<file path="config.mk">
export PLATFORM = ihp-sg13g2
export DESIGN_NAME = multi_outlet_water_dispenser
export DESIGN_NICKNAME = d
export VERILOG_FILES = /design/src/rtl/water_dispenser_pkg.sv /design/src/rtl/button.sv /design/src/rtl/ml_tick_timer.sv /design/src/rtl/seven_segment_display.sv /design/src/rtl/multi_outlet_water_dispenser.sv
export SDC_FILE = /design/constraint.sdc
export NUM_CORES = 1
export LEC_CHECK = 0
export ABC_AREA = 1
export BUFFER_PORTS_ARGS = -buffer_cell sg13g2_buf_2
export CAP_MARGIN = 20
export CELL_PAD_IN_SITES_DETAIL_PLACEMENT = 1
export CELL_PAD_IN_SITES_GLOBAL_PLACEMENT = 1
export CORE_ASPECT_RATIO = 1.1
export CORE_UTILIZATION = 49
export DETAILED_ROUTE_END_ITERATION = 12
export PLACE_DENSITY_LB_ADDON = 0.1
export SYNTH_ARGS = -nofsm -noshare
export SYNTH_HDL_FRONTEND = slang
export SYNTH_SLANG_ARGS = --single-unit
export TNS_END_PERCENT = 5
</file>
<file path="constraint.sdc">
create_clock -name clock -period 8.8 [get_ports clock]
set_clock_uncertainty 0.1 [all_clocks]
set_input_delay 1.76 -clock clock [delete_from_list [all_inputs] [get_ports clock]]
set_output_delay 1.76 -clock clock [all_outputs]
set_load 0.02 [all_outputs]
</file>
<file path="src/rtl/water_dispenser_pkg.sv">
// rtl/water_dispenser_pkg.sv - shared state encoding and constant helpers for the water dispenser
package water_dispenser_pkg;

  typedef enum logic [1:0] {
    IDLE       = 2'd0,
    DISPENSING = 2'd1,
    PAUSED     = 2'd2
  } state_t;

  // ceil(log2(value)); returns 0 for value <= 1
  function automatic int clog2(input longint unsigned value);
    longint unsigned span;
    int bits;
    span = 64'd1;
    bits = 0;
    while (span < value) begin
      span = span << 1;
      bits = bits + 1;
    end
    return bits;
  endfunction

  function automatic longint unsigned pow10(input int exponent);
    longint unsigned result;
    result = 64'd1;
    for (int i = 0; i < exponent; i++) result = result * 64'd10;
    return result;
  endfunction

endpackage

</file>
<file path="src/rtl/button.sv">
// rtl/button.sv - synchroniser and release-edge detector for a raw active-low button
module button (
  input  logic clock_i,
  input  logic reset_i,
  input  logic button_n_i,
  output logic release_o
);

  logic [2:0] sync_q;
  logic [2:0] sync_d;

  assign sync_d    = {sync_q[1:0], button_n_i};
  assign release_o = sync_q[1] & ~sync_q[2];

  // Shift the raw level through; reset to the released level so no event fires after reset
  always_ff @(posedge clock_i or posedge reset_i) begin
    if (reset_i) sync_q <= 3'b111;
    else         sync_q <= sync_d;
  end

endmodule

</file>
<file path="src/rtl/ml_tick_timer.sv">
// rtl/ml_tick_timer.sv - per-millilitre tick pulse and pause-blink generator
module ml_tick_timer
  import water_dispenser_pkg::*;
#(
  parameter int  CYCLES_PER_ML     = 5,
  parameter int  BLINK_HALF_CYCLES = 1,
  localparam int TICK_W  = (CYCLES_PER_ML > 1) ? clog2(64'(CYCLES_PER_ML)) : 1,
  localparam int BLINK_W = (BLINK_HALF_CYCLES > 1) ? clog2(64'(BLINK_HALF_CYCLES)) : 1
) (
  input  logic clock_i,
  input  logic reset_i,
  input  logic clear_i,
  input  logic enable_i,
  output logic tick_o,
  output logic blink_o
);

  logic [TICK_W-1:0]  tick_cnt_q, tick_cnt_d;
  logic [BLINK_W-1:0] blink_cnt_q, blink_cnt_d;
  logic               blink_q, blink_d;

  assign tick_o  = enable_i && (tick_cnt_q == TICK_W'(CYCLES_PER_ML - 1));
  assign blink_o = blink_q;

  // Tick counter only advances while enabled so a pause holds the partial millilitre;
  // blink restarts lit whenever cleared so a pause is visible immediately
  always_comb begin
    tick_cnt_d  = tick_cnt_q;
    blink_cnt_d = blink_cnt_q + 1'b1;
    blink_d     = blink_q;
    if (clear_i) begin
      tick_cnt_d  = '0;
      blink_cnt_d = '0;
      blink_d     = 1'b1;
    end else begin
      if (tick_o)        tick_cnt_d = '0;
      else if (enable_i) tick_cnt_d = tick_cnt_q + 1'b1;
      if (blink_cnt_q == BLINK_W'(BLINK_HALF_CYCLES - 1)) begin
        blink_cnt_d = '0;
        blink_d     = ~blink_q;
      end
    end
  end

  // Counter and blink registers
  always_ff @(posedge clock_i or posedge reset_i) begin
    if (reset_i) begin
      tick_cnt_q  <= '0;
      blink_cnt_q <= '0;
      blink_q     <= 1'b1;
    end else begin
      tick_cnt_q  <= tick_cnt_d;
      blink_cnt_q <= blink_cnt_d;
      blink_q     <= blink_d;
    end
  end

endmodule

</file>
<file path="src/rtl/seven_segment_display.sv">
// rtl/seven_segment_display.sv - BCD digit to active-high gfedcba segment byte, dp off
module seven_segment_display (
  input  logic [3:0] digit_i,
  output logic [7:0] segments_o
);

  // Segment lookup; non-decimal codes blank the digit
  always_comb begin
    segments_o = 8'h00;
    case (digit_i)
      4'd0: segments_o = 8'h3F;
      4'd1: segments_o = 8'h06;
      4'd2: segments_o = 8'h5B;
      4'd3: segments_o = 8'h4F;
      4'd4: segments_o = 8'h66;
      4'd5: segments_o = 8'h6D;
      4'd6: segments_o = 8'h7D;
      4'd7: segments_o = 8'h07;
      4'd8: segments_o = 8'h7F;
      4'd9: segments_o = 8'h6F;
      default: segments_o = 8'h00;
    endcase
  end

endmodule

</file>
<file path="src/rtl/multi_outlet_water_dispenser.sv">
// rtl/multi_outlet_water_dispenser.sv - keypad volume entry, multi-outlet timed relay dispenser
module multi_outlet_water_dispenser
  import water_dispenser_pkg::*;
#(
  parameter int  CHANNEL_COUNT   = 2,
  parameter int  DIGIT_COUNT     = 4,
  parameter int  SWITCH_COUNT    = 10,
  parameter int  CLOCK_PERIOD_NS = 20,
  parameter int  NS_PER_ML       = 1000000,
  localparam int VOL_W = clog2(pow10(DIGIT_COUNT)),
  localparam int SEL_W = (CHANNEL_COUNT > 1) ? clog2(64'(CHANNEL_COUNT)) : 1
) (
  input  logic                     clock,
  input  logic                     reset,
  input  logic [SWITCH_COUNT-1:0]  switches,
  input  logic                     button_add,
  input  logic                     button_ok,
  input  logic                     button_cancel,
  input  logic                     button_channel,
  output logic [VOL_W-1:0]         amount_in_ml,
  output logic [VOL_W-1:0]         remaining_in_ml,
  output logic [SEL_W-1:0]         selected_channel,
  output logic [8*DIGIT_COUNT-1:0] displays,
  output logic                     led,
  output logic [CHANNEL_COUNT-1:0] relay
);

  localparam int CYCLES_PER_ML     = NS_PER_ML / CLOCK_PERIOD_NS;
  localparam int BLINK_RAW         = 250_000_000 / CLOCK_PERIOD_NS;
  localparam int BLINK_HALF_CYCLES = (BLINK_RAW > 1) ? BLINK_RAW : 1;
  localparam int DIG_W             = clog2(64'(DIGIT_COUNT + 1));

  logic ev_add, ev_ok, ev_cancel, ev_channel;
  logic tick, blink;

  state_t                   state_q, state_d;
  logic [VOL_W-1:0]         amount_q, amount_d, remaining_q, remaining_d;
  logic [SEL_W-1:0]         sel_q, sel_d;
  logic [DIG_W-1:0]         digits_q, digits_d;
  logic [CHANNEL_COUNT-1:0] relay_q, relay_d;
  logic                     led_q, led_d;

  button u_btn_add     (.clock_i(clock), .reset_i(reset), .button_n_i(button_add),     .release_o(ev_add));
  button u_btn_ok      (.clock_i(clock), .reset_i(reset), .button_n_i(button_ok),      .release_o(ev_ok));
  button u_btn_cancel  (.clock_i(clock), .reset_i(reset), .button_n_i(button_cancel),  .release_o(ev_cancel));
  button u_btn_channel (.clock_i(clock), .reset_i(reset), .button_n_i(button_channel), .release_o(ev_channel));

  ml_tick_timer #(
    .CYCLES_PER_ML    (CYCLES_PER_ML),
    .BLINK_HALF_CYCLES(BLINK_HALF_CYCLES)
  ) u_timer (
    .clock_i (clock),
    .reset_i (reset),
    .clear_i (state_q == IDLE),
    .enable_i(state_q == DISPENSING),
    .tick_o  (tick),
    .blink_o (blink)
  );

  logic                 sw_any;
  logic [3:0]           sw_digit;
  logic [VOL_W+3:0]     appended;

  // Lowest-index set switch selects the digit
  always_comb begin
    sw_any   = 1'b0;
    sw_digit = '0;
    for (int i = SWITCH_COUNT - 1; i >= 0; i--) begin
      if (switches[i]) begin
        sw_any   = 1'b1;
        sw_digit = 4'(i);
      end
    end
  end

  assign appended = {4'd0, amount_q} * (VOL_W + 4)'(10) + {{VOL_W{1'b0}}, sw_digit};

  // Next state; events are already prioritised cancel > ok > channel > add by the if-chains
  always_comb begin
    state_d     = state_q;
    amount_d    = amount_q;
    remaining_d = remaining_q;
    sel_d       = sel_q;
    digits_d    = digits_q;
    case (state_q)
      IDLE: begin
        if (ev_cancel) begin
          amount_d = '0;
          digits_d = '0;
        end else if (ev_ok) begin
          if (amount_q != '0) begin
            remaining_d = amount_q;
            state_d     = DISPENSING;
          end
        end else if (ev_channel) begin
          sel_d = (sel_q == SEL_W'(CHANNEL_COUNT - 1)) ? '0 : sel_q + 1'b1;
        end else if (ev_add && sw_any && (digits_q < DIG_W'(DIGIT_COUNT))) begin
          amount_d = appended[VOL_W-1:0];
          if (appended != '0) digits_d = digits_q + 1'b1;
        end
      end
      DISPENSING: begin
        if (ev_cancel || (remaining_q == '0)) begin
          state_d     = IDLE;
          amount_d    = '0;
          remaining_d = '0;
          digits_d    = '0;
        end else begin
          if (tick)  remaining_d = remaining_q - 1'b1;
          if (ev_ok) state_d = PAUSED;
        end
      end
      PAUSED: begin
        if (ev_cancel) begin
          state_d     = IDLE;
          amount_d    = '0;
          remaining_d = '0;
          digits_d    = '0;
        end else if (ev_ok) begin
          state_d = DISPENSING;
        end
      end
      default: state_d = IDLE;
    endcase
  end

  // Valve open only while volume remains, so the terminal cycle does not over-pour
  always_comb begin
    relay_d = '1;
    if ((state_q == DISPENSING) && (remaining_q != '0)) relay_d[sel_q] = 1'b0;
    led_d = (state_q == DISPENSING) || ((state_q == PAUSED) && blink);
  end

  // Control and output registers
  always_ff @(posedge clock or posedge reset) begin
    if (reset) begin
      state_q     <= IDLE;
      amount_q    <= '0;
      remaining_q <= '0;
      sel_q       <= '0;
      digits_q    <= '0;
      relay_q     <= '1;
      led_q       <= 1'b0;
    end else begin
      state_q     <= state_d;
      amount_q    <= amount_d;
      remaining_q <= remaining_d;
      sel_q       <= sel_d;
      digits_q    <= digits_d;
      relay_q     <= relay_d;
      led_q       <= led_d;
    end
  end

  assign amount_in_ml     = amount_q;
  assign remaining_in_ml  = remaining_q;
  assign selected_channel = sel_q;
  assign relay            = relay_q;
  assign led              = led_q;

  logic [VOL_W-1:0] disp_value;
  assign disp_value = (state_q == IDLE) ? amount_q : remaining_q;

  for (genvar k = 0; k < DIGIT_COUNT; k++) begin : g_digit
    logic [3:0] digit;
    assign digit = 4'((disp_value / VOL_W'(pow10(k))) % VOL_W'(10));
    seven_segment_display u_seg (.digit_i(digit), .segments_o(displays[8*k +: 8]));
  end

endmodule

</file>
<file path="ihp-sg13g2_excerpts/config.mk">
# Some lines of ihp-sg13g2/config.mk
# A value set with ?= is a default, which the design's own settings replace.
export DONT_USE_CELLS += \
sg13g2_lgcp_1 \
sg13g2_sighold \
sg13g2_slgcp_1 \
sg13g2_dfrbp_2
export IO_PLACER_V ?= Metal2
export IO_PLACER_H ?= Metal3
export MIN_ROUTING_LAYER    ?= Metal2
export MAX_ROUTING_LAYER    ?= Metal5
</file>
<file path="ihp-sg13g2_excerpts/tech.lef">
# Some lines of ihp-sg13g2/lef/sg13g2_tech.lef
LAYER Metal1
  TYPE ROUTING ;
  DIRECTION HORIZONTAL ;
  PITCH 0.42 ;
  WIDTH 0.16 ;
END Metal1
LAYER Metal2
  TYPE ROUTING ;
  DIRECTION VERTICAL ;
  PITCH 0.48 ;
  WIDTH 0.20 ;
END Metal2
LAYER Metal3
  TYPE ROUTING ;
  DIRECTION HORIZONTAL ;
  PITCH 0.42 ;
  WIDTH 0.20 ;
END Metal3
LAYER Metal4
  TYPE ROUTING ;
  DIRECTION VERTICAL ;
  PITCH 0.48 ;
  WIDTH 0.20 ;
END Metal4
LAYER Metal5
  TYPE ROUTING ;
  DIRECTION HORIZONTAL ;
  PITCH 0.42 ;
  WIDTH 0.20 ;
END Metal5
# Some lines of ihp-sg13g2/lef/sg13g2_stdcell.lef
SITE CoreSite
  CLASS CORE ;
  SIZE 0.48 BY 3.78 ;
END CoreSite
</file>
<file path="ihp-sg13g2_excerpts/setRC.tcl">
# Some lines of ihp-sg13g2/setRC.tcl
# Resistance in kohm and capacitance in pF, per um of wire. Final timing uses extracted values instead.
set_layer_rc -layer Metal2 -resistance 2.53519E-03 -capacitance 1.69121E-04
set_layer_rc -layer Metal3 -resistance 1.54329E-03 -capacitance 1.82832E-04
set_layer_rc -layer Metal4 -resistance 6.31424E-04 -capacitance 1.66454E-04
set_layer_rc -layer Metal5 -resistance 6.84051E-04 -capacitance 8.57431E-05
set_wire_rc -signal -resistance 2.07259E-03 -capacitance 1.73072E-04
set_wire_rc -clock -resistance 2.48603E-03 -capacitance 1.44812E-04
</file>
<file path="ihp-sg13g2_excerpts/cells.lib">
/* An excerpt, not the whole library; the values are those that the flow read. It holds, for a
   selection of cell families, the type with the most instances after synthesis of run 1. It also
   covers part of the worst setup path after layout of run 1. Delay tables are given for some arcs
   of that path, cut to the rows and columns near its slews and loads. Where several tables fit an
   arc's edges, the slowest sets its delay; tables that set no delay on this path are left out. The
   other tables are samples, cut to their first index points. Everything else is left out. */
/* ihp-sg13g2/lib/sg13g2_stdcell_typ_1p20V_25C.lib */
library (sg13g2_stdcell_typ_1p20V_25C) {
  delay_model : table_lookup;
  capacitive_load_unit (1,pf);
  leakage_power_unit : "1pW";
  time_unit : "1ns";
  voltage_unit : "1V";
  nom_temperature : 25;
  nom_voltage : 1.2;
  operating_conditions (sg13g2_stdcell_typ_1p20V_25C) {
    process : 1;
    temperature : 25;
    voltage : 1.2;
  }
  lu_table_template (TIMING_DELAY_7x7ds1) {
    variable_1 : input_net_transition;
    variable_2 : total_output_net_capacitance;
  }
  power_lut_template (passive_POWER_7x1ds1) {
    variable_1 : input_transition_time;
  }
  cell (sg13g2_a21oi_2) {
    area : 14.5152;
    pin (Y) {
      direction : "output";
      function : "!((A1*A2)+B1)";
      max_capacitance : 0.6;
      timing () {
        related_pin : "B1";
        timing_sense : negative_unate;
        timing_type : combinational;
        when : "(A1 * !A2)";
        cell_rise (TIMING_DELAY_7x7ds1) {
          index_1 ("0.0186, 0.0966, 0.174");
          index_2 ("0.001, 0.0468");
          values ( \
            "0.0401992, 0.177198", \
            "0.0660543, 0.212434", \
            "0.0811689, 0.246335" \
          );
        }
      }
    }
    pin (A1) {
      direction : "input";
      capacitance : 0.00581304;
      rise_capacitance : 0.00575811;
      fall_capacitance : 0.00586796;
    }
    pin (A2) {
      direction : "input";
      capacitance : 0.00608028;
      rise_capacitance : 0.00617136;
      fall_capacitance : 0.0059892;
    }
    pin (B1) {
      direction : "input";
      capacitance : 0.00564011;
      rise_capacitance : 0.00578165;
      fall_capacitance : 0.00549856;
    }
  }
  cell (sg13g2_dfrbpq_1) {
    area : 48.9888;
    cell_leakage_power : 510.516;
    pin (Q) {
      direction : "output";
      function : "IQ";
      max_capacitance : 0.3;
      timing () {
        related_pin : "CLK";
        timing_sense : non_unate;
        timing_type : rising_edge;
        cell_fall (TIMING_DELAY_7x7ds1) {
          index_1 ("0.0186, 0.0966");
          index_2 ("0.0234, 0.039");
          values ( \
            "0.209118, 0.243731", \
            "0.246853, 0.281603" \
          );
        }
      }
    }
    pin (CLK) {
      direction : "input";
      capacitance : 0.00276968;
      rise_capacitance : 0.00296935;
      fall_capacitance : 0.00253673;
      internal_power () {
        rise_power (passive_POWER_7x1ds1) {
          index_1 ("0.0186, 0.0966, 0.174");
          values ( \
            "0.0110468, 0.0106605, 0.0106869" \
          );
        }
      }
    }
    pin (D) {
      direction : "input";
      capacitance : 0.00141962;
      rise_capacitance : 0.00140953;
      fall_capacitance : 0.00142972;
    }
    pin (RESET_B) {
      direction : "input";
      capacitance : 0.00508666;
      rise_capacitance : 0.00509659;
      fall_capacitance : 0.00507838;
    }
    ff (IQ,IQN) {
      clear : "RESET_B'";
      clocked_on : "CLK";
      next_state : "D";
    }
  }
  cell (sg13g2_inv_1) {
    area : 5.4432;
    cell_leakage_power : 63.0032;
    pin (Y) {
      direction : "output";
      function : "!(A)";
      max_capacitance : 0.3;
    }
    pin (A) {
      direction : "input";
      capacitance : 0.00286745;
      rise_capacitance : 0.0029192;
      fall_capacitance : 0.00281571;
    }
  }
  cell (sg13g2_nand2_1) {
    area : 7.2576;
    cell_leakage_power : 81.2456;
    pin (Y) {
      direction : "output";
      function : "!(A*B)";
      max_capacitance : 0.3;
    }
    pin (A) {
      direction : "input";
      capacitance : 0.00288593;
      rise_capacitance : 0.00292764;
      fall_capacitance : 0.00284422;
    }
    pin (B) {
      direction : "input";
      capacitance : 0.00297812;
      rise_capacitance : 0.00309603;
      fall_capacitance : 0.0028602;
    }
  }
  cell (sg13g2_nand2_2) {
    area : 10.8864;
    pin (Y) {
      direction : "output";
      function : "!(A*B)";
      max_capacitance : 0.6;
      timing () {
        related_pin : "A";
        timing_sense : negative_unate;
        timing_type : combinational;
        cell_rise (TIMING_DELAY_7x7ds1) {
          index_1 ("0.0186, 0.0966, 0.174, 0.3294");
          index_2 ("0.001, 0.0468, 0.078");
          values ( \
            "0.0204448, 0.0866931, 0.130066", \
            "0.0389719, 0.129352, 0.17423", \
            "0.0479238, 0.162963, 0.213153", \
            "0.0586559, 0.215349, 0.278572" \
          );
        }
      }
    }
    pin (A) {
      direction : "input";
      capacitance : 0.00559162;
      rise_capacitance : 0.00568422;
      fall_capacitance : 0.00549903;
    }
    pin (B) {
      direction : "input";
      capacitance : 0.00571313;
      rise_capacitance : 0.00595231;
      fall_capacitance : 0.00547395;
    }
  }
  cell (sg13g2_nor2_1) {
    area : 7.2576;
    cell_leakage_power : 82.9235;
    pin (Y) {
      direction : "output";
      function : "!(A+B)";
      max_capacitance : 0.3;
    }
    pin (A) {
      direction : "input";
      capacitance : 0.00304068;
      rise_capacitance : 0.00301218;
      fall_capacitance : 0.00306918;
    }
    pin (B) {
      direction : "input";
      capacitance : 0.00291906;
      rise_capacitance : 0.00299277;
      fall_capacitance : 0.00284534;
    }
  }
  cell (sg13g2_nor2b_1) {
    area : 9.072;
    pin (Y) {
      direction : "output";
      function : "!(A+!B_N)";
      max_capacitance : 0.3;
      timing () {
        related_pin : "A";
        timing_sense : negative_unate;
        timing_type : combinational;
        cell_fall (TIMING_DELAY_7x7ds1) {
          index_1 ("0.0966, 0.174");
          index_2 ("0.001, 0.0234");
          values ( \
            "0.0430792, 0.119788", \
            "0.0544813, 0.15415" \
          );
        }
      }
    }
    pin (A) {
      direction : "input";
      capacitance : 0.00292348;
      rise_capacitance : 0.00299738;
      fall_capacitance : 0.00284958;
    }
    pin (B_N) {
      direction : "input";
      capacitance : 0.00226593;
      rise_capacitance : 0.00229613;
      fall_capacitance : 0.00223574;
    }
  }
}
</file>
## Word-level counts from Yosys, hierarchy flattened

Memory sizes are Yosys's and may differ from the RTL's.
Cells that the tools add are included.

| word-level totals | value |
|---|---|
| flip-flop bits (word level) | 90 |
| bits of input ports | 16 |
| memories | 4 |
| memory bits (read-only) | 448 |

Memories:

| name | words | bits a word | rd ports | clocked after memory_dff | write ports | line | source |
|---|---|---|---|---|---|---|---|
| (no name shown) | 16 | 7 | 1 | 0 | 0 | seven_segment_display.sv:10 | `case (digit_i)` |
| (no name shown) | 16 | 7 | 1 | 0 | 0 | seven_segment_display.sv:10 |  |
| (no name shown) | 16 | 7 | 1 | 0 | 0 | seven_segment_display.sv:10 |  |
| (no name shown) | 16 | 7 | 1 | 0 | 0 | seven_segment_display.sv:10 |  |

| operators by class | value |
|---|---|
| eq/ne operators | 16 |
| multiply operators | 1 |
| reduce and logical (&&, ||, !) cells | 21 |
| order comparisons | 3 |
| div/mod/pow operators | 7 |
| multiplexer cells | 61 |
| $add $sub $neg | 6 |
| bitwise gates (word level) | 12 |

Operators by type and width:

| operator | number |
|---|---|
| 2-to-1 mux 14 bit | 12 |
| one-hot mux 14 bit (3 select lines) | 2 |
| remainder unit 14 x 4 -> 14 bit, second input constant | 4 |
| 2-to-1 mux 16 bit | 3 |
| 2-to-1 mux 24 bit | 2 |
| 2-to-1 mux 4 bit | 10 |
| nonzero test 14 bit | 2 |
| adder 24 x 1 -> 24 bit, second input constant | 1 |
| == test 24 bit, second input constant | 1 |
| 2-to-1 mux 3 bit | 7 |
| != test 3 bit, second input constant | 7 |
| adder 18 x 4 -> 18 bit | 1 |
| nonzero test 18 bit | 1 |
| multiplier 14 x 3 -> 17 bit, second input constant | 1 |
| adder 16 x 1 -> 16 bit, second input constant | 1 |
| == test 16 bit, second input constant | 1 |
| 2-to-1 mux 2 bit | 8 |
| divider 14 x 10 -> 14 bit, second input constant | 1 |
| divider 14 x 4 -> 14 bit, second input constant | 1 |
| divider 14 x 7 -> 14 bit, second input constant | 1 |
| zero test 14 bit | 1 |
| 2-to-1 mux 1 bit | 14 |
| subtractor 14 x 1 -> 14 bit, second input constant | 1 |
| AND reduction 6 bit | 2 |
| 22 further kinds | 42 |

## Longest topological paths before layout

Gate-level depths: netlist of run 1.

| depth | value |
|---|---|
| depth after elaboration | 18 |
| mapped depth | 54 |
| depth with buffers taken out | 53 |

## By module

A second synthesis of run 1 with hierarchy kept.

| second synthesis, totals | value |
|---|---|
| cells, all modules | 1,139 |
| area total of the unflattened synthesis | 13,516.7 um^2 |

Modules (own cells, without submodules):

| module | area an instance (um^2) | cells an instance | instances |
|---|---|---|---|
| multi_outlet_water_dispenser | 8,327.6 | 782 | 1 |
| ml_tick_timer | 3,547.1 | 228 | 1 |
| button | 176.0 | 7 | 4 |
| seven_segment_display (g_digit[0].u_seg ...) | 234.1 | 25 | 3 |
| seven_segment_display (g_digit[1].u_seg) | 235.9 | 26 | 1 |

## Least setup slack after synthesis of run 1

OpenSTA, ideal clock, no wires.

| timing | value |
|---|---|
| kind | register to output |
| from | register state_q[1] |
| to | output displays[11] |
| data arrival time | 3.915 ns |
| slack | 3.025 ns |
| path buffers | 3 |
| data required time | 6.940 ns |
| cell stages (with the launch flop) | 47 |
| path through | dfrbpq_1 -> buf_16 -> nor2_2 -> buf_8 -> nor2b_2 -> a21oi_2 -> nand2_1 -> nand3_1 -> nand4_1 -> nand2_2 -> nand2_2 -> nand2_2 -> nand4_1 -> buf_2 -> nand3_1 -> nand2_2 -> xnor2_1 -> nand3_1 -> [11 not listed] -> nand3_1 -> nand2_2 -> nand2_1 -> nand2_1 -> nand2_2 -> nor2_2 -> nand2_2 -> nand2_2 -> nand3_1 -> nand2_1 -> nand2b_1 -> nand2_1 -> nand2_1 -> nand2_2 -> nand3_1 -> nand2_2 -> nand3_1 -> nand2_1 |

| between the ends | value |
|---|---|
| longest elaborated chain between the ends | 5 |

Ends and longest elaborated chain:

| what | line | source |
|---|---|---|
| start: declaration | multi_outlet_water_dispenser.sv:36 | `state_t state_q, state_d;` |
| start signal: assignment | multi_outlet_water_dispenser.sv:145 | `state_q <= state_d;` |
| zero test 2 bit | multi_outlet_water_dispenser.sv:162 | `assign disp_value = (state_q == IDLE) ? amount_q : remaining_q;` |
| 2-to-1 mux 14 bit | multi_outlet_water_dispenser.sv:162 |  |
| divider 14 x 4 -> 14 bit | multi_outlet_water_dispenser.sv:166 | `assign digit = 4'((disp_value / VOL_W'(pow10(k))) % VOL_W'(10));` |
| remainder unit 14 x 4 -> 14 bit | multi_outlet_water_dispenser.sv:166 |  |
| memory read (16 x 7 bit) | n/a |  |
| end: declaration | multi_outlet_water_dispenser.sv:23 | `output logic [8*DIGIT_COUNT-1:0] displays,` |

Every way passes these cells.

## Final worst setup path of run 1

| timing | value |
|---|---|
| from | register state_q[0] |
| to | output displays[16] |

| between the ends | value |
|---|---|
| longest elaborated chain between the ends | 5 |

Ends and longest elaborated chain:

| what | line |
|---|---|
| zero test 2 bit | multi_outlet_water_dispenser.sv:162 |
| 2-to-1 mux 14 bit | multi_outlet_water_dispenser.sv:162 |
| divider 14 x 7 -> 14 bit | multi_outlet_water_dispenser.sv:166 |
| remainder unit 14 x 4 -> 14 bit | multi_outlet_water_dispenser.sv:166 |
| memory read (16 x 7 bit) | n/a |

Every way passes these cells.

## Use of the excerpt's cells after synthesis of run 1

Cells by type:

| cell type | number | area (um^2) |
|---|---|---|
| nand2_1 | 219 | 1,589.4 |
| inv_1 | 164 | 892.7 |
| nor2_1 | 129 | 936.2 |
| dfrbpq_1 | 90 | 4,409.0 |
| nand2_2 | 35 | 381.0 |
| nor2b_1 | 22 | 199.6 |
| a21oi_2 | 4 | 58.1 |
| types not in the excerpt (27) | 443 | 4,559.1 |
| total | 1,106 | 13,025.0 |

## Cell delays on the worst setup path of the routed design of run 1

With extracted wires. A load is pins plus wire; the timer also models wire resistance, so a delay can differ from the table's value at that load.

| launch | value |
|---|---|
| kind | register to output |
| clock arrival at the launching flip-flop | 0.2894 ns |

Arc by arc:

| cell type | timing arc | edge in and out | wire delay to the input (ns) | input transition (ns) | fanout | load (pF) | arc delay (ns) | output arrival (ns) |
|---|---|---|---|---|---|---|---|---|
| dfrbpq_1 | CLK -> Q | rise -> fall | 0.0000 | 0.0296 | 6 | 0.0287 | 0.2261 | 0.5155 |
| nor2_2 | A -> Y | fall -> rise | 0.0002 | 0.0936 | 5 | 0.0188 | 0.1205 | 0.6362 |
| buf_1 | A -> X | rise -> rise | 0.0001 | 0.0967 | 8 | 0.0384 | 0.1911 | 0.8273 |
| buf_1 | A -> X | rise -> rise | 0.0006 | 0.1620 | 8 | 0.0381 | 0.2084 | 1.0363 |
| nor2b_1 | A -> Y | rise -> fall | 0.0003 | 0.1610 | 1 | 0.0069 | 0.0779 | 1.1145 |
| a21oi_2 | B1 -> Y | fall -> rise | 0.0001 | 0.0528 | 7 | 0.0307 | 0.1428 | 1.2573 |
| inv_1 | A -> Y | rise -> fall | 0.0006 | 0.1526 | 2 | 0.0075 | 0.0750 | 1.3329 |
| o21ai_1 | B1 -> Y | fall -> rise | 0.0001 | 0.0520 | 2 | 0.0106 | 0.0731 | 1.4061 |
| nand4_1 | D -> Y | rise -> fall | 0.0000 | 0.1502 | 3 | 0.0135 | 0.2244 | 1.6305 |
| nand2_2 | A -> Y | fall -> rise | 0.0001 | 0.1896 | 3 | 0.0155 | 0.0867 | 1.7174 |
| nand2_2 | A -> Y | rise -> fall | 0.0001 | 0.0689 | 4 | 0.0178 | 0.0830 | 1.8004 |
| nand2_2 | A -> Y | fall -> rise | 0.0001 | 0.0697 | 3 | 0.0147 | 0.0571 | 1.8577 |
| [21 not listed] | n/a | n/a | n/a | n/a | n/a | n/a | n/a | n/a |
| xnor2_1 | B -> Y | fall -> rise | 0.0001 | 0.0760 | 3 | 0.0115 | 0.1328 | 4.3711 |
| inv_1 | A -> Y | rise -> fall | 0.0000 | 0.1284 | 1 | 0.0038 | 0.0551 | 4.4263 |
| o21ai_1 | A2 -> Y | fall -> rise | 0.0000 | 0.0370 | 2 | 0.0106 | 0.1336 | 4.5598 |
| nand2_2 | A -> Y | rise -> fall | 0.0000 | 0.1463 | 6 | 0.0270 | 0.1338 | 4.6937 |
| a21o_1 | A1 -> X | fall -> fall | 0.0002 | 0.1102 | 1 | 0.0038 | 0.1336 | 4.8275 |
| nand2_1 | A -> Y | fall -> rise | 0.0000 | 0.0302 | 5 | 0.0195 | 0.0812 | 4.9088 |
| inv_1 | A -> Y | rise -> fall | 0.0002 | 0.1051 | 2 | 0.0075 | 0.0641 | 4.9731 |
| nand2_1 | A -> Y | fall -> rise | 0.0001 | 0.0438 | 2 | 0.0083 | 0.0527 | 5.0258 |
| nand2_1 | A -> Y | rise -> fall | 0.0001 | 0.0499 | 1 | 0.0080 | 0.0711 | 5.0970 |
| nor2_2 | B -> Y | fall -> rise | 0.0001 | 0.0605 | 2 | 0.0078 | 0.0650 | 5.1621 |
| o21ai_1 | B1 -> Y | rise -> fall | 0.0000 | 0.0552 | 1 | 0.0033 | 0.0508 | 5.2129 |
| buf_2 | A -> X | fall -> fall | 0.0000 | 0.0424 | 1 | 0.0228 | 0.1014 | 5.3143 |

| end of the path | value |
|---|---|
| data arrival time | 5.3146 ns |
| data required time | 6.9400 ns |
| slack | 1.6254 ns |

==> impl_metrics.prom, run 1 <==
# TYPE chip_impl_metric gauge
chip_impl_metric{name="synthesis.yosys.warnings",unit=""} 1
chip_impl_metric{name="fin_crit_sh",unit=""} 0.815
chip_impl_info{name="cp-endpoint",value="displays[16]"} 1
chip_impl_metric{name="ant_nets",unit=""} 0
chip_impl_metric{name="coreArea",unit="sq um"} 25800
chip_impl_info{name="clockRootBuffer",value="sg13g2_buf_8"} 1
chip_impl_metric{name="number_of_sinks_driven_by_the_clock_tree",unit=""} 90
chip_impl_metric{name="timing.slew.headroom",unit=""} 0.840
chip_impl_info{name="holdCritStartpoint",value="u_btn_ok.sync_q[0]"} 1
chip_impl_metric{name="drt_first_pass_iters",unit=""} 4
chip_impl_metric{name="num_io_pins",unit=""} 80
chip_impl_metric{name="final_critical_path_setup_slack",unit="ns"} 1.63
chip_impl_info{name="cp_common_cell",value="sg13g2_nand2_1"} 1
chip_impl_metric{name="finalHoldWorstSlack",unit="ns"} 0.0927
chip_impl_metric{name="ctsLongestPathBuffers",unit=""} 2
chip_impl_metric{name="h-tree-depth",unit=""} 4
chip_impl_metric{name="wl_per_cell",unit="microns"} 22.1
chip_impl_metric{name="synthesis.area_per_instance",unit="sq um"} 11.8
chip_impl_metric{name="global_route.usage.total",unit=""} 0.0921
chip_impl_metric{name="cts_setup_buffers",unit=""} 0
chip_impl_metric{name="postCtsHoldBufs",unit=""} 0
chip_impl_metric{name="die_w",unit="microns"} 190
chip_impl_info{name="startpoint_of_the_most_critical_register_to_register_path",value="remaining_in_ml[1]"} 1
chip_impl_metric{name="area.growth.synth_to_final",unit="%"} 10.8
chip_impl_metric{name="clkLatencyLatePin",unit="ns"} 0.30
chip_impl_metric{name="synthesis.area",unit="sq um"} 13000
chip_impl_metric{name="finalHoldViolCount",unit=""} 0
chip_impl_info{name="tritoncts",value="done"} 1
chip_impl_metric{name="ys_seq_elements",unit=""} 90
chip_impl_metric{name="routed_wl",unit="mm"} 26.7
chip_impl_metric{name="synthDistinctLibCells",unit=""} 34
chip_impl_metric{name="port_buffers",unit=""} 75
chip_impl_info{name="setup.worst_path.start",value="state_q[0]"} 1
chip_impl_metric{name="die_h",unit="microns"} 206
chip_impl_metric{name="reg2regPathDepth",unit=""} 28
chip_impl_metric{name="rows",unit=""} 44
chip_impl_metric{name="worst-endpoint-required",unit="ns"} 6.94
chip_impl_info{name="failing_checks",value="max-fanout violations"} 1
chip_impl_metric{name="timing.reg2reg.setup_slack",unit="ns"} 5.34
chip_impl_metric{name="setup-tns-final",unit="ns"} 0
chip_impl_metric{name="worstPathArrival",unit="ns"} 5.31
chip_impl_info{name="run_status",value="finished with violations"} 1
chip_impl_metric{name="clk_transition_reported_paths",unit="ns"} 0.03
chip_impl_info{name="synth-main-ff-cell",value="sg13g2_dfrbpq_1"} 1
chip_impl_metric{name="final_layout_size_suffix_gt1_frac",unit=""} 0.123
chip_impl_metric{name="nNetsFinal",unit=""} 1221
chip_impl_metric{name="overflow",unit=""} 0
chip_impl_metric{name="place.gp.congestion",unit=""} 0.465
chip_impl_metric{name="max_freq",unit="GHz"} 0.139
chip_impl_info{name="end_kind",value="output port"} 1
chip_impl_metric{name="longest_individual_stage_delay_on_the_worst_path",unit="ns"} 0.23
chip_impl_metric{name="dpl_worst_slack",unit="ns"} 1.94
chip_impl_metric{name="critical_path.max_fanout",unit=""} 8
chip_impl_metric{name="taps",unit=""} 0
chip_impl_metric{name="drc",unit=""} 0
chip_impl_info{name="setup_repair_after_global_routing_missed_its_margin",value="no"} 1
chip_impl_metric{name="maximum_number_of_pins_on_one_net_before_global_route_repair",unit=""} 17
chip_impl_metric{name="first_drt_iteration_drcs",unit=""} 310
chip_impl_metric{name="start_util",unit=""} 0.505
chip_impl_metric{name="period_minus_slack",unit="ns"} 7.17
chip_impl_info{name="worstSetupStartpointType",value="flop"} 1
chip_impl_metric{name="cts.repair.resized",unit=""} 0
chip_impl_metric{name="tritoncts.num_buffers",unit=""} 17
chip_impl_metric{name="antenna_found_initial",unit=""} 0
chip_impl_metric{name="fanout_violations",unit=""} 1
chip_impl_info{name="critPathKind",value="reg2out"} 1
chip_impl_metric{name="multiInputGateArea",unit="sq um"} 7330
chip_impl_metric{name="timing.final.setup_violations",unit=""} 0
chip_impl_metric{name="grt_pass1_wl",unit="mm"} 43.9
chip_impl_metric{name="max_slew.worst_pin.slew",unit="ns"} 0.402
chip_impl_metric{name="die_area",unit="sq um"} 39200
chip_impl_metric{name="drv.max_cap_violation_count",unit=""} 0
chip_impl_metric{name="maxSlewViolCount",unit=""} 0
chip_impl_metric{name="detail_route.vias_per_cell",unit=""} 5.78
chip_impl_metric{name="final_layout_fill_cell_count",unit=""} 1995
chip_impl_metric{name="syn_inst_count",unit=""} 1106
chip_impl_metric{name="antenna_cells_inserted",unit=""} 0
chip_impl_metric{name="vias",unit=""} 6992
chip_impl_metric{name="half_perimeter_wire_length_after_placement",unit="mm"} 21.4
chip_impl_metric{name="number_of_global_route_vias_before_repair",unit=""} 7349
chip_impl_info{name="cpMaxStageDelayCell",value="sg13g2_dfrbpq_1"} 1
chip_impl_metric{name="register_area_share_after_synthesis",unit=""} 0.339
chip_impl_metric{name="register_area",unit="sq um"} 4410
chip_impl_info{name="r2r_end",value="digits_q[2]"} 1
chip_impl_info{name="timing.hold.worst.class",value="reg2reg"} 1
chip_impl_metric{name="finalCoreUtilization",unit=""} 0.560
-- worst max-delay path: cells and delay by family (launching register included) --
| family | cells | cell delay [ns] |
|---|---|---|
| AOI/OAI and AO/OA | 8 | 1.00 |
| xor gates and xnor gates | 2 | 0.28 |
| buffers and inverters | 7 | 0.75 |
| DFF | 1 | 0.23 |
| and+or+nand+nor | 27 | 2.74 |
-- cell type report --
type,count,area share
multi-input combinational,811,0.508
sequential,90,0.306
timing repair buffer,112,0.0658
inverter,169,0.0646
clock buffer,17,0.0519
clock inverter,6,0.00226
tie,4,0.00201
-- logic make-up after synthesis --
group,count (synthesis),share of synthesized area
AOI/OAI and AO/OA,150,0.110
xor gates and xnor gates,63,0.0702
muxes,1,0.00139
and+or+nand+nor,597,0.381
DFF,90,0.339
buffers and inverters,204,0.0983
other,1,0.000557
-- flip-flops by register name, indices dropped and copies added (netlist names) --
register	cells
u_btn_cancel.sync_q	3
relay	2
u_btn_ok.sync_q	3
led	1
state_q	2
u_timer.tick_cnt_q	16
digits_q	3
remaining_in_ml	14
u_timer.blink_cnt_q	24
u_timer.blink_o	1
selected_channel	1
u_btn_channel.sync_q	3
amount_in_ml	14
u_btn_add.sync_q	3
-- placed cells by master (no fill, tap or decap), drive strengths merged --
cell    count
nor4        8
dfrbpq     90
mux2        1
buf       129
or3         1
xor2       26
nand3      78
a22oi      14
inv       175
nor3       36
a21o        5
or2         4
nand2b     24
tielo       4
xnor2      37
nand2     254
nor2      137
a221oi      1
nand4      13
o21ai      85
a21oi      45
nor2b      26
nand3b     11
and2        5
-- through the flow --
stage | instances | area [sq um]
after floorplan | 1109 | 13000
after global placement | 1186 | 13600
after detailed placement | 1186 | 13600
after CTS | 1209 | 14400
after global routing | 1209 | 14400
final | 1209 | 14400
-- synth_stat cells (all sizes together), types with 26 or more instances --
library cell | instances | area share
a21oi | 45 | 0.033
buf | 35 | 0.027
dfrbpq | 90 | 0.34
inv | 169 | 0.072
nand2 | 254 | 0.15
nand3 | 78 | 0.054
nor2 | 137 | 0.079
nor2b | 26 | 0.019
nor3 | 36 | 0.025
o21ai | 85 | 0.059
xnor2 | 37 | 0.041
xor2 | 26 | 0.029
-- per-layer routing --
layer   GRT usage  wire length (microns)  part of all wire  vias to the layer above
Metal1          -                      -                 -                     3775
Metal2      0.237                  15100              0.56                     3145
Metal3      0.141                  11300              0.42                       70
Metal4   0.000798                    385             0.014                        2
Metal5          0                      5           0.00019                        -
-- how the worst min path moves through the flow --
stage	endpoint	slack, ns	cells past startpoint
5_1_grt	u_btn_channel.sync_q[1]	0.1	0
3_3_place_gp	u_btn_ok.sync_q[1]	0.08	0
4_1_cts	u_btn_cancel.sync_q[1]	0.09	0
6_report	u_btn_ok.sync_q[1]	0.09	0
2_1_floorplan	u_btn_add.sync_q[1]	0.08	0
3_5_place_dp	u_btn_ok.sync_q[1]	0.09	0
Power of run 1 is not shown: default switching activity piles up to over one toggle a cycle in this logic, so the estimate is an artifact.
==> run 2, diff against run 1 <==
--- a/config.mk
+++ b/config.mk
@@ -11,7 +11,7 @@
 export CELL_PAD_IN_SITES_DETAIL_PLACEMENT = 1
 export CELL_PAD_IN_SITES_GLOBAL_PLACEMENT = 1
 export CORE_ASPECT_RATIO = 1.1
-export CORE_UTILIZATION = 49
+export CORE_UTILIZATION = 46
 export DETAILED_ROUTE_END_ITERATION = 12
 export PLACE_DENSITY_LB_ADDON = 0.1
 export SYNTH_ARGS = -nofsm -noshare
==> constraint.sdc (replaced) <==
create_clock -name clock -period 7 [get_ports clock]
set_clock_uncertainty 0.1 [all_clocks]
set_input_delay 1.4 -clock clock [delete_from_list [all_inputs] [get_ports clock]]
set_output_delay 1.4 -clock clock [all_outputs]
set_load 0.02 [all_outputs]
==> impl_metrics.prom, run 2 (synthesis gave the netlist of run 1 again) <==
# TYPE chip_impl_metric gauge
chip_impl_metric{name="critical_path.max_fanout",unit=""} 8
chip_impl_metric{name="h-tree-depth",unit=""} 4
chip_impl_metric{name="dpl_worst_slack",unit="ns"} 0.569
chip_impl_metric{name="detail_route.vias_per_cell",unit=""} 5.71
chip_impl_info{name="timing.hold.worst.class",value="reg2reg"} 1
chip_impl_metric{name="die_h",unit="microns"} 211
chip_impl_metric{name="worst-path-buf-inv",unit=""} 6
chip_impl_metric{name="fanout_violations",unit=""} 1
chip_impl_metric{name="holdPathStages",unit=""} 0
chip_impl_metric{name="largest_register_ffs",unit=""} 24
chip_impl_metric{name="clk_transition_reported_paths",unit="ns"} 0.03
chip_impl_metric{name="drt_first_pass_iters",unit=""} 4
chip_impl_metric{name="place.gp.congestion",unit=""} 0.498
chip_impl_metric{name="die_w",unit="microns"} 195
chip_impl_metric{name="antenna_found_initial",unit=""} 0
chip_impl_info{name="setup_repair_after_global_routing_missed_its_margin",value="yes"} 1
chip_impl_metric{name="worst-endpoint-required",unit="ns"} 5.50
chip_impl_info{name="tritoncts",value="done"} 1
chip_impl_metric{name="overflow",unit=""} 0
chip_impl_metric{name="period_minus_slack",unit="ns"} 6.42
chip_impl_info{name="clockRootBuffer",value="sg13g2_buf_8"} 1
chip_impl_info{name="worst_path_dominant_cell_family",value="simple AND/OR/NAND/NOR gates"} 1
chip_impl_metric{name="timing.final.setup_violations",unit=""} 0
chip_impl_metric{name="clkLatencyLatePin",unit="ns"} 0.30
chip_impl_metric{name="fin_crit_sh",unit=""} 0.918
chip_impl_metric{name="antenna_cells_inserted",unit=""} 0
chip_impl_metric{name="worst-path-stages",unit=""} 47
chip_impl_metric{name="ctsLongestPathBuffers",unit=""} 2
chip_impl_info{name="failing_checks",value="max-fanout violations"} 1
chip_impl_metric{name="number_of_global_route_vias_before_repair",unit=""} 7362
chip_impl_metric{name="finalHoldViolCount",unit=""} 0
chip_impl_metric{name="drv.max_cap_violation_count",unit=""} 0
chip_impl_metric{name="longest_individual_stage_delay_on_the_worst_path",unit="ns"} 0.23
chip_impl_metric{name="grt_pass1_wl",unit="mm"} 43.8
chip_impl_metric{name="half_perimeter_wire_length_after_placement",unit="mm"} 21.8
chip_impl_info{name="top_register",value="u_timer.blink_cnt_q"} 1
chip_impl_metric{name="vias",unit=""} 6974
chip_impl_metric{name="taps",unit=""} 0
chip_impl_metric{name="nNetsFinal",unit=""} 1233
chip_impl_metric{name="global_route.usage.total",unit=""} 0.0868
chip_impl_metric{name="wl_per_cell",unit="microns"} 22.0
chip_impl_info{name="cpMaxStageDelayCell",value="sg13g2_dfrbpq_1"} 1
chip_impl_info{name="mostFrequentLayoutCell",value="sg13g2_nand2_1"} 1
chip_impl_metric{name="first_drt_iteration_drcs",unit=""} 221
chip_impl_metric{name="max_freq",unit="GHz"} 0.156
chip_impl_metric{name="timing.slew.headroom",unit=""} 0.847
chip_impl_metric{name="rows",unit=""} 46
chip_impl_metric{name="port_buffers",unit=""} 75
chip_impl_metric{name="die_area",unit="sq um"} 41300
chip_impl_metric{name="routed_wl",unit="mm"} 26.9
chip_impl_metric{name="reg2regPathDepth",unit=""} 28
chip_impl_metric{name="timing.reg2reg.setup_slack",unit="ns"} 3.61
chip_impl_metric{name="start_util",unit=""} 0.469
chip_impl_metric{name="number_of_sinks_driven_by_the_clock_tree",unit=""} 90
chip_impl_metric{name="maximum_number_of_pins_on_one_net_before_global_route_repair",unit=""} 17
chip_impl_metric{name="ant_nets",unit=""} 0
chip_impl_info{name="layout_top_registers",value="u_timer.blink_cnt_q (24), u_timer.tick_cnt_q (16)"} 1
chip_impl_info{name="layout_common_cells",value="219 x sg13g2_nand2_1, 170 x sg13g2_inv_1, 129 x sg13g2_nor2_1"} 1
chip_impl_info{name="end_kind",value="output port"} 1
chip_impl_metric{name="area.growth.synth_to_final",unit="%"} 11.5
chip_impl_metric{name="coreArea",unit="sq um"} 27800
chip_impl_info{name="worstSetupStartpointType",value="flop"} 1
chip_impl_metric{name="final_layout_fill_cell_count",unit=""} 2127
chip_impl_metric{name="max_slew.worst_pin.slew",unit="ns"} 0.384
chip_impl_info{name="run_status",value="finished with violations"} 1
chip_impl_info{name="cp_common_cell",value="sg13g2_nand2_2"} 1
chip_impl_metric{name="final_critical_path_setup_slack",unit="ns"} 0.577
chip_impl_metric{name="final_layout_size_suffix_gt1_frac",unit=""} 0.126
chip_impl_metric{name="num_io_pins",unit=""} 80
chip_impl_metric{name="drc",unit=""} 0
chip_impl_metric{name="maxSlewViolCount",unit=""} 0
chip_impl_info{name="critPathKind",value="reg2out"} 1
chip_impl_metric{name="tritoncts.num_buffers",unit=""} 17
chip_impl_metric{name="worstPathArrival",unit="ns"} 4.92
==> run 2: cell types whose count changed in the layout (fill, tap and decap cells not counted), sizes merged <==
| cell | delta |
|---|---|
| buf | +12 |
==> run 2: per-stage QoR <==
stage | cell area, sq um | hold slack, ns | cells | util | setup TNS (ns)
3_3_place_gp | 13700 | 0.0846 | 1187 | 0.491 | 0
5_1_grt | 14500 | 0.0949 | 1221 | 0.523 | -0.152
3_5_place_dp | 13700 | 0.0848 | 1187 | 0.491 | 0
4_1_cts | 14400 | 0.0938 | 1210 | 0.520 | 0
6_report | 14500 | 0.0917 | 1221 | 0.523 | 0
2_1_floorplan | 13000 | 0.0836 | 1109 | - | 0
==> run 2: per-layer routing <==
layer	track usage	up-vias	wire [microns]
Metal1	-	3791	-
Metal2	0.220	3133	15200
Metal3	0.136	50	11400
Metal4	0.000539	0	228
Metal5	0	-	0
==> run 2: layout make-up <==
class                      instances  area [sq um]  area share
clock buffer                      17           749      0.0516
clock inverter                     6          32.7     0.00225
inverter                         169           933      0.0642
multi-input combinational        811          7330       0.505
sequential                        90          4410       0.303
tie                                4          29.0     0.00200
timing repair buffer             124          1040      0.0718
==> run 2: worst register-to-register path: cells and delay by family (launching register included) <==
kind,cells,stage delay (ns)
buffers and inverters,10,0.86
flip-flops,1,0.23
AO/OA/AOI/OAI,2,0.30
AND/OR/NAND/NOR,16,1.79
==> run 2: path summary, 6_finish.rpt <==
path,to,start
worst min register to register,u_btn_cancel.sync_q[1],u_btn_cancel.sync_q[0]
worst max register to register,digits_q[2],remaining_in_ml[1]
worst max-delay path,displays[11],state_q[0]
worst min-delay path,u_btn_cancel.sync_q[1],u_btn_cancel.sync_q[0]
max in group asynchronous,amount_in_ml[3],reset
min in group asynchronous,u_timer.blink_cnt_q[22],reset
==> run 2: what timing repair did <==
| item | CTS | global route |
|---|---|---|
| setup buffers | 0 | 11 |
| endpoints found under the setup margin | 0 | 22 |
| gates resized for setup | 0 | 2 |
| hold buffers | 0 | 0 |
Power of run 2 is left out for the same reason.
==> run 3, diff against run 2 <==
--- a/config.mk
+++ b/config.mk
@@ -14,7 +14,9 @@
 export CORE_UTILIZATION = 46
 export DETAILED_ROUTE_END_ITERATION = 12
 export PLACE_DENSITY_LB_ADDON = 0.1
+export SKIP_CTS_REPAIR_TIMING = 1
 export SYNTH_ARGS = -nofsm -noshare
 export SYNTH_HDL_FRONTEND = slang
+export SYNTH_HIERARCHICAL = 1
 export SYNTH_SLANG_ARGS = --single-unit
 export TNS_END_PERCENT = 5
==> impl_metrics.prom, run 3 <==
# TYPE chip_impl_metric gauge
chip_impl_info{name="run_status",value="finished with violations"} 1
chip_impl_info{name="failing_checks",value="max-fanout violations"} 1
chip_impl_info{name="top_register",value="u_timer/blink_cnt_q"} 1
chip_impl_metric{name="vias",unit=""} 7423
chip_impl_metric{name="worstPathArrival",unit="ns"} 5.01
chip_impl_metric{name="number_of_sinks_driven_by_the_clock_tree",unit=""} 90
chip_impl_metric{name="antenna_cells_inserted",unit=""} 0
chip_impl_metric{name="syn_nets",unit=""} 1155
chip_impl_metric{name="start_util",unit=""} 0.468
chip_impl_metric{name="die_w",unit="microns"} 198
chip_impl_info{name="largest_family_of_logic_cells_by_synthesized_area",value="simple AND/OR/NAND/NOR gates"} 1
chip_impl_metric{name="timing.final.setup_violations",unit=""} 0
chip_impl_metric{name="register_area_share_after_synthesis",unit=""} 0.326
chip_impl_metric{name="die_h",unit="microns"} 215
chip_impl_metric{name="clk_transition_reported_paths",unit="ns"} 0.03
chip_impl_info{name="synthTopCellsByCount",value="219 x sg13g2_nand2_1, 146 x sg13g2_inv_1, 121 x sg13g2_nor2_1"} 1
chip_impl_metric{name="final_layout_fill_cell_count",unit=""} 2200
chip_impl_metric{name="tritoncts.num_buffers",unit=""} 17
chip_impl_info{name="worstSetupStartpointType",value="flop"} 1
chip_impl_metric{name="worst-endpoint-required",unit="ns"} 5.50
chip_impl_metric{name="fin_crit_sh",unit=""} 0.930
chip_impl_metric{name="coreArea",unit="sq um"} 28900
chip_impl_metric{name="wl_per_cell",unit="microns"} 23.1
chip_impl_metric{name="clkLatencyLatePin",unit="ns"} 0.30
chip_impl_info{name="layout_common_cells",value="218 x sg13g2_nand2_1, 152 x sg13g2_inv_1, 120 x sg13g2_nor2_1"} 1
chip_impl_metric{name="synth.area.mux_share",unit=""} 0.00134
chip_impl_metric{name="die_area",unit="sq um"} 42600
chip_impl_metric{name="port_buffers",unit=""} 75
chip_impl_metric{name="final_layout_size_suffix_gt1_frac",unit=""} 0.145
chip_impl_metric{name="max_slew.worst_pin.slew",unit="ns"} 0.388
chip_impl_info{name="mostFrequentLayoutCell",value="sg13g2_nand2_1"} 1
chip_impl_metric{name="synthesis.area_per_instance",unit="sq um"} 11.9
chip_impl_info{name="synth_top_cell_by_area",value="sg13g2_dfrbpq_1"} 1
chip_impl_metric{name="period_minus_slack",unit="ns"} 6.51
chip_impl_metric{name="number_of_global_route_vias_before_repair",unit=""} 7633
chip_impl_metric{name="largest_register_ffs",unit=""} 24
chip_impl_metric{name="drv.max_cap_violation_count",unit=""} 0
chip_impl_metric{name="h-tree-depth",unit=""} 4
chip_impl_metric{name="max_freq",unit="GHz"} 0.154
chip_impl_metric{name="longest_individual_stage_delay_on_the_worst_path",unit="ns"} 0.27
chip_impl_metric{name="synth_top_area_share",unit=""} 0.326
chip_impl_metric{name="synthDistinctLibCells",unit=""} 36
chip_impl_metric{name="placement_cell_area",unit="sq um"} 14200
chip_impl_metric{name="half_perimeter_wire_length_after_placement",unit="mm"} 23.4
chip_impl_metric{name="detail_route.vias_per_cell",unit=""} 5.86
chip_impl_metric{name="synth_simple_gate_area_share",unit=""} 0.377
chip_impl_metric{name="maximum_number_of_pins_on_one_net_before_global_route_repair",unit=""} 17
chip_impl_metric{name="ctsLongestPathBuffers",unit=""} 2
chip_impl_info{name="layout_top_registers",value="u_timer/blink_cnt_q (24), u_timer/tick_cnt_q (16)"} 1
chip_impl_metric{name="nNetsFinal",unit=""} 1278
chip_impl_metric{name="synth_compound_area_frac",unit=""} 0.118
chip_impl_metric{name="grt_pass1_wl",unit="mm"} 46.8
chip_impl_metric{name="num_io_pins",unit=""} 80
chip_impl_metric{name="fanout_violations",unit=""} 1
chip_impl_metric{name="first_drt_iteration_drcs",unit=""} 285
chip_impl_metric{name="finalHoldViolCount",unit=""} 0
chip_impl_metric{name="antenna_found_initial",unit=""} 0
chip_impl_metric{name="critical_path.max_fanout",unit=""} 8
chip_impl_metric{name="place.gp.congestion",unit=""} 0.505
chip_impl_metric{name="overflow",unit=""} 0
chip_impl_metric{name="synth-xor-area-share",unit=""} 0.0816
chip_impl_metric{name="synthesis.yosys.warnings",unit=""} 12
chip_impl_metric{name="ys_seq_elements",unit=""} 90
chip_impl_metric{name="maxSlewViolCount",unit=""} 0
chip_impl_metric{name="taps",unit=""} 0
chip_impl_metric{name="drc",unit=""} 0
chip_impl_info{name="end_kind",value="output port"} 1
chip_impl_metric{name="syn_inst_count",unit=""} 1139
chip_impl_info{name="cp_common_cell",value="sg13g2_nand2_2"} 1
chip_impl_info{name="cpMaxStageDelayCell",value="sg13g2_o21ai_1"} 1
chip_impl_info{name="tritoncts",value="done"} 1
chip_impl_metric{name="routed_wl",unit="mm"} 29.2
chip_impl_info{name="most_frequently_used_cell_type_in_the_post_synthesis_netlist",value="sg13g2_nand2_1"} 1
chip_impl_info{name="clockRootBuffer",value="sg13g2_buf_8"} 1
chip_impl_info{name="synth-main-ff-cell",value="sg13g2_dfrbpq_1"} 1
chip_impl_info{name="critPathKind",value="reg2out"} 1
chip_impl_metric{name="rows",unit=""} 47
chip_impl_metric{name="drt_first_pass_iters",unit=""} 4
chip_impl_info{name="timing.hold.worst.class",value="reg2reg"} 1
chip_impl_info{name="setup_repair_after_global_routing_missed_its_margin",value="yes"} 1
chip_impl_metric{name="ant_nets",unit=""} 0
chip_impl_metric{name="area.growth.synth_to_final",unit="%"} 12.2
chip_impl_metric{name="timing.slew.headroom",unit=""} 0.845
chip_impl_info{name="post_synth_main_area_contributors",value="sg13g2_dfrbpq_1 33%, sg13g2_nand2_1 12%, sg13g2_nor2_1 6.5%"} 1
chip_impl_metric{name="global_route.usage.total",unit=""} 0.0908
chip_impl_metric{name="synthesis.area",unit="sq um"} 13500
chip_impl_metric{name="fin_area",unit="sq um"} 15200
## run 3: metrics by stage
stage	setup TNS [ns]	worst slack, ns	hold WS (ns)	cells	utilization
floorplan	0	1.52	0.0836	1139	-
global placement	0	0.651	0.0841	1216	0.490
detailed placement	0	0.505	0.0858	1216	0.490
CTS	0	0.157	0.0938	1239	0.517
global route	-0.584	-0.0817	0.0959	1266	0.525
finish	0	0.488	0.0931	1266	0.525
## run 3: kinds of logic (layout without fill, tap and decap cells)
kind of cell | count (synthesis) | in the layout
flops | 90 | 90
compound gates | 165 | 165
xor+xnor | 76 | 76
simple gates | 606 | 606
buf+inv | 197 | 324
other cells | 4 | 4
mux | 1 | 1
## run 3: final cells by class
type | count | area [sq um] | area share
sequential | 90 | 4410 | 0.291
timing repair buffer | 136 | 1150 | 0.0759
multi-input combinational | 848 | 7830 | 0.516
clock inverter | 6 | 32.7 | 0.00215
inverter | 165 | 969 | 0.0639
tie | 4 | 29.0 | 0.00191
clock buffer | 17 | 749 | 0.0494
## run 3: metal layers
layer / vias up / GRT usage / routed length [microns]
Metal5: - / 0 / 2
Metal2: 3399 / 0.229 / 16400
Metal1: 3959 / - / -
Metal4: 2 / 0.000210 / 252
Metal3: 63 / 0.143 / 12600
## run 3: final timing paths
kind,from,end,slack (ns),cells after the start
min in group asynchronous,reset,u_btn_channel/sync_q[0],1.31,2
max in group asynchronous,reset,remaining_in_ml[11],4.64,5
worst min register to register,u_btn_ok/sync_q[0],u_btn_ok/sync_q[1],0.09,0
worst max-delay path,state_q[0],displays[12],0.49,46
worst min-delay path,u_btn_ok/sync_q[0],u_btn_ok/sync_q[1],0.09,0
worst max register to register,remaining_in_ml[0],amount_in_ml[8],3.60,23
## run 3: critical path, delay by kind of cell, from the launching register on
kind	cells	cell delay, ns
xor gates and xnor gates	2	0.34
AOI/OAI and AO/OA	1	0.27
buffers and inverters	7	0.68
DFF	1	0.24
and+or+nand+nor	36	3.20
Power of run 3 is left out for the same reason.
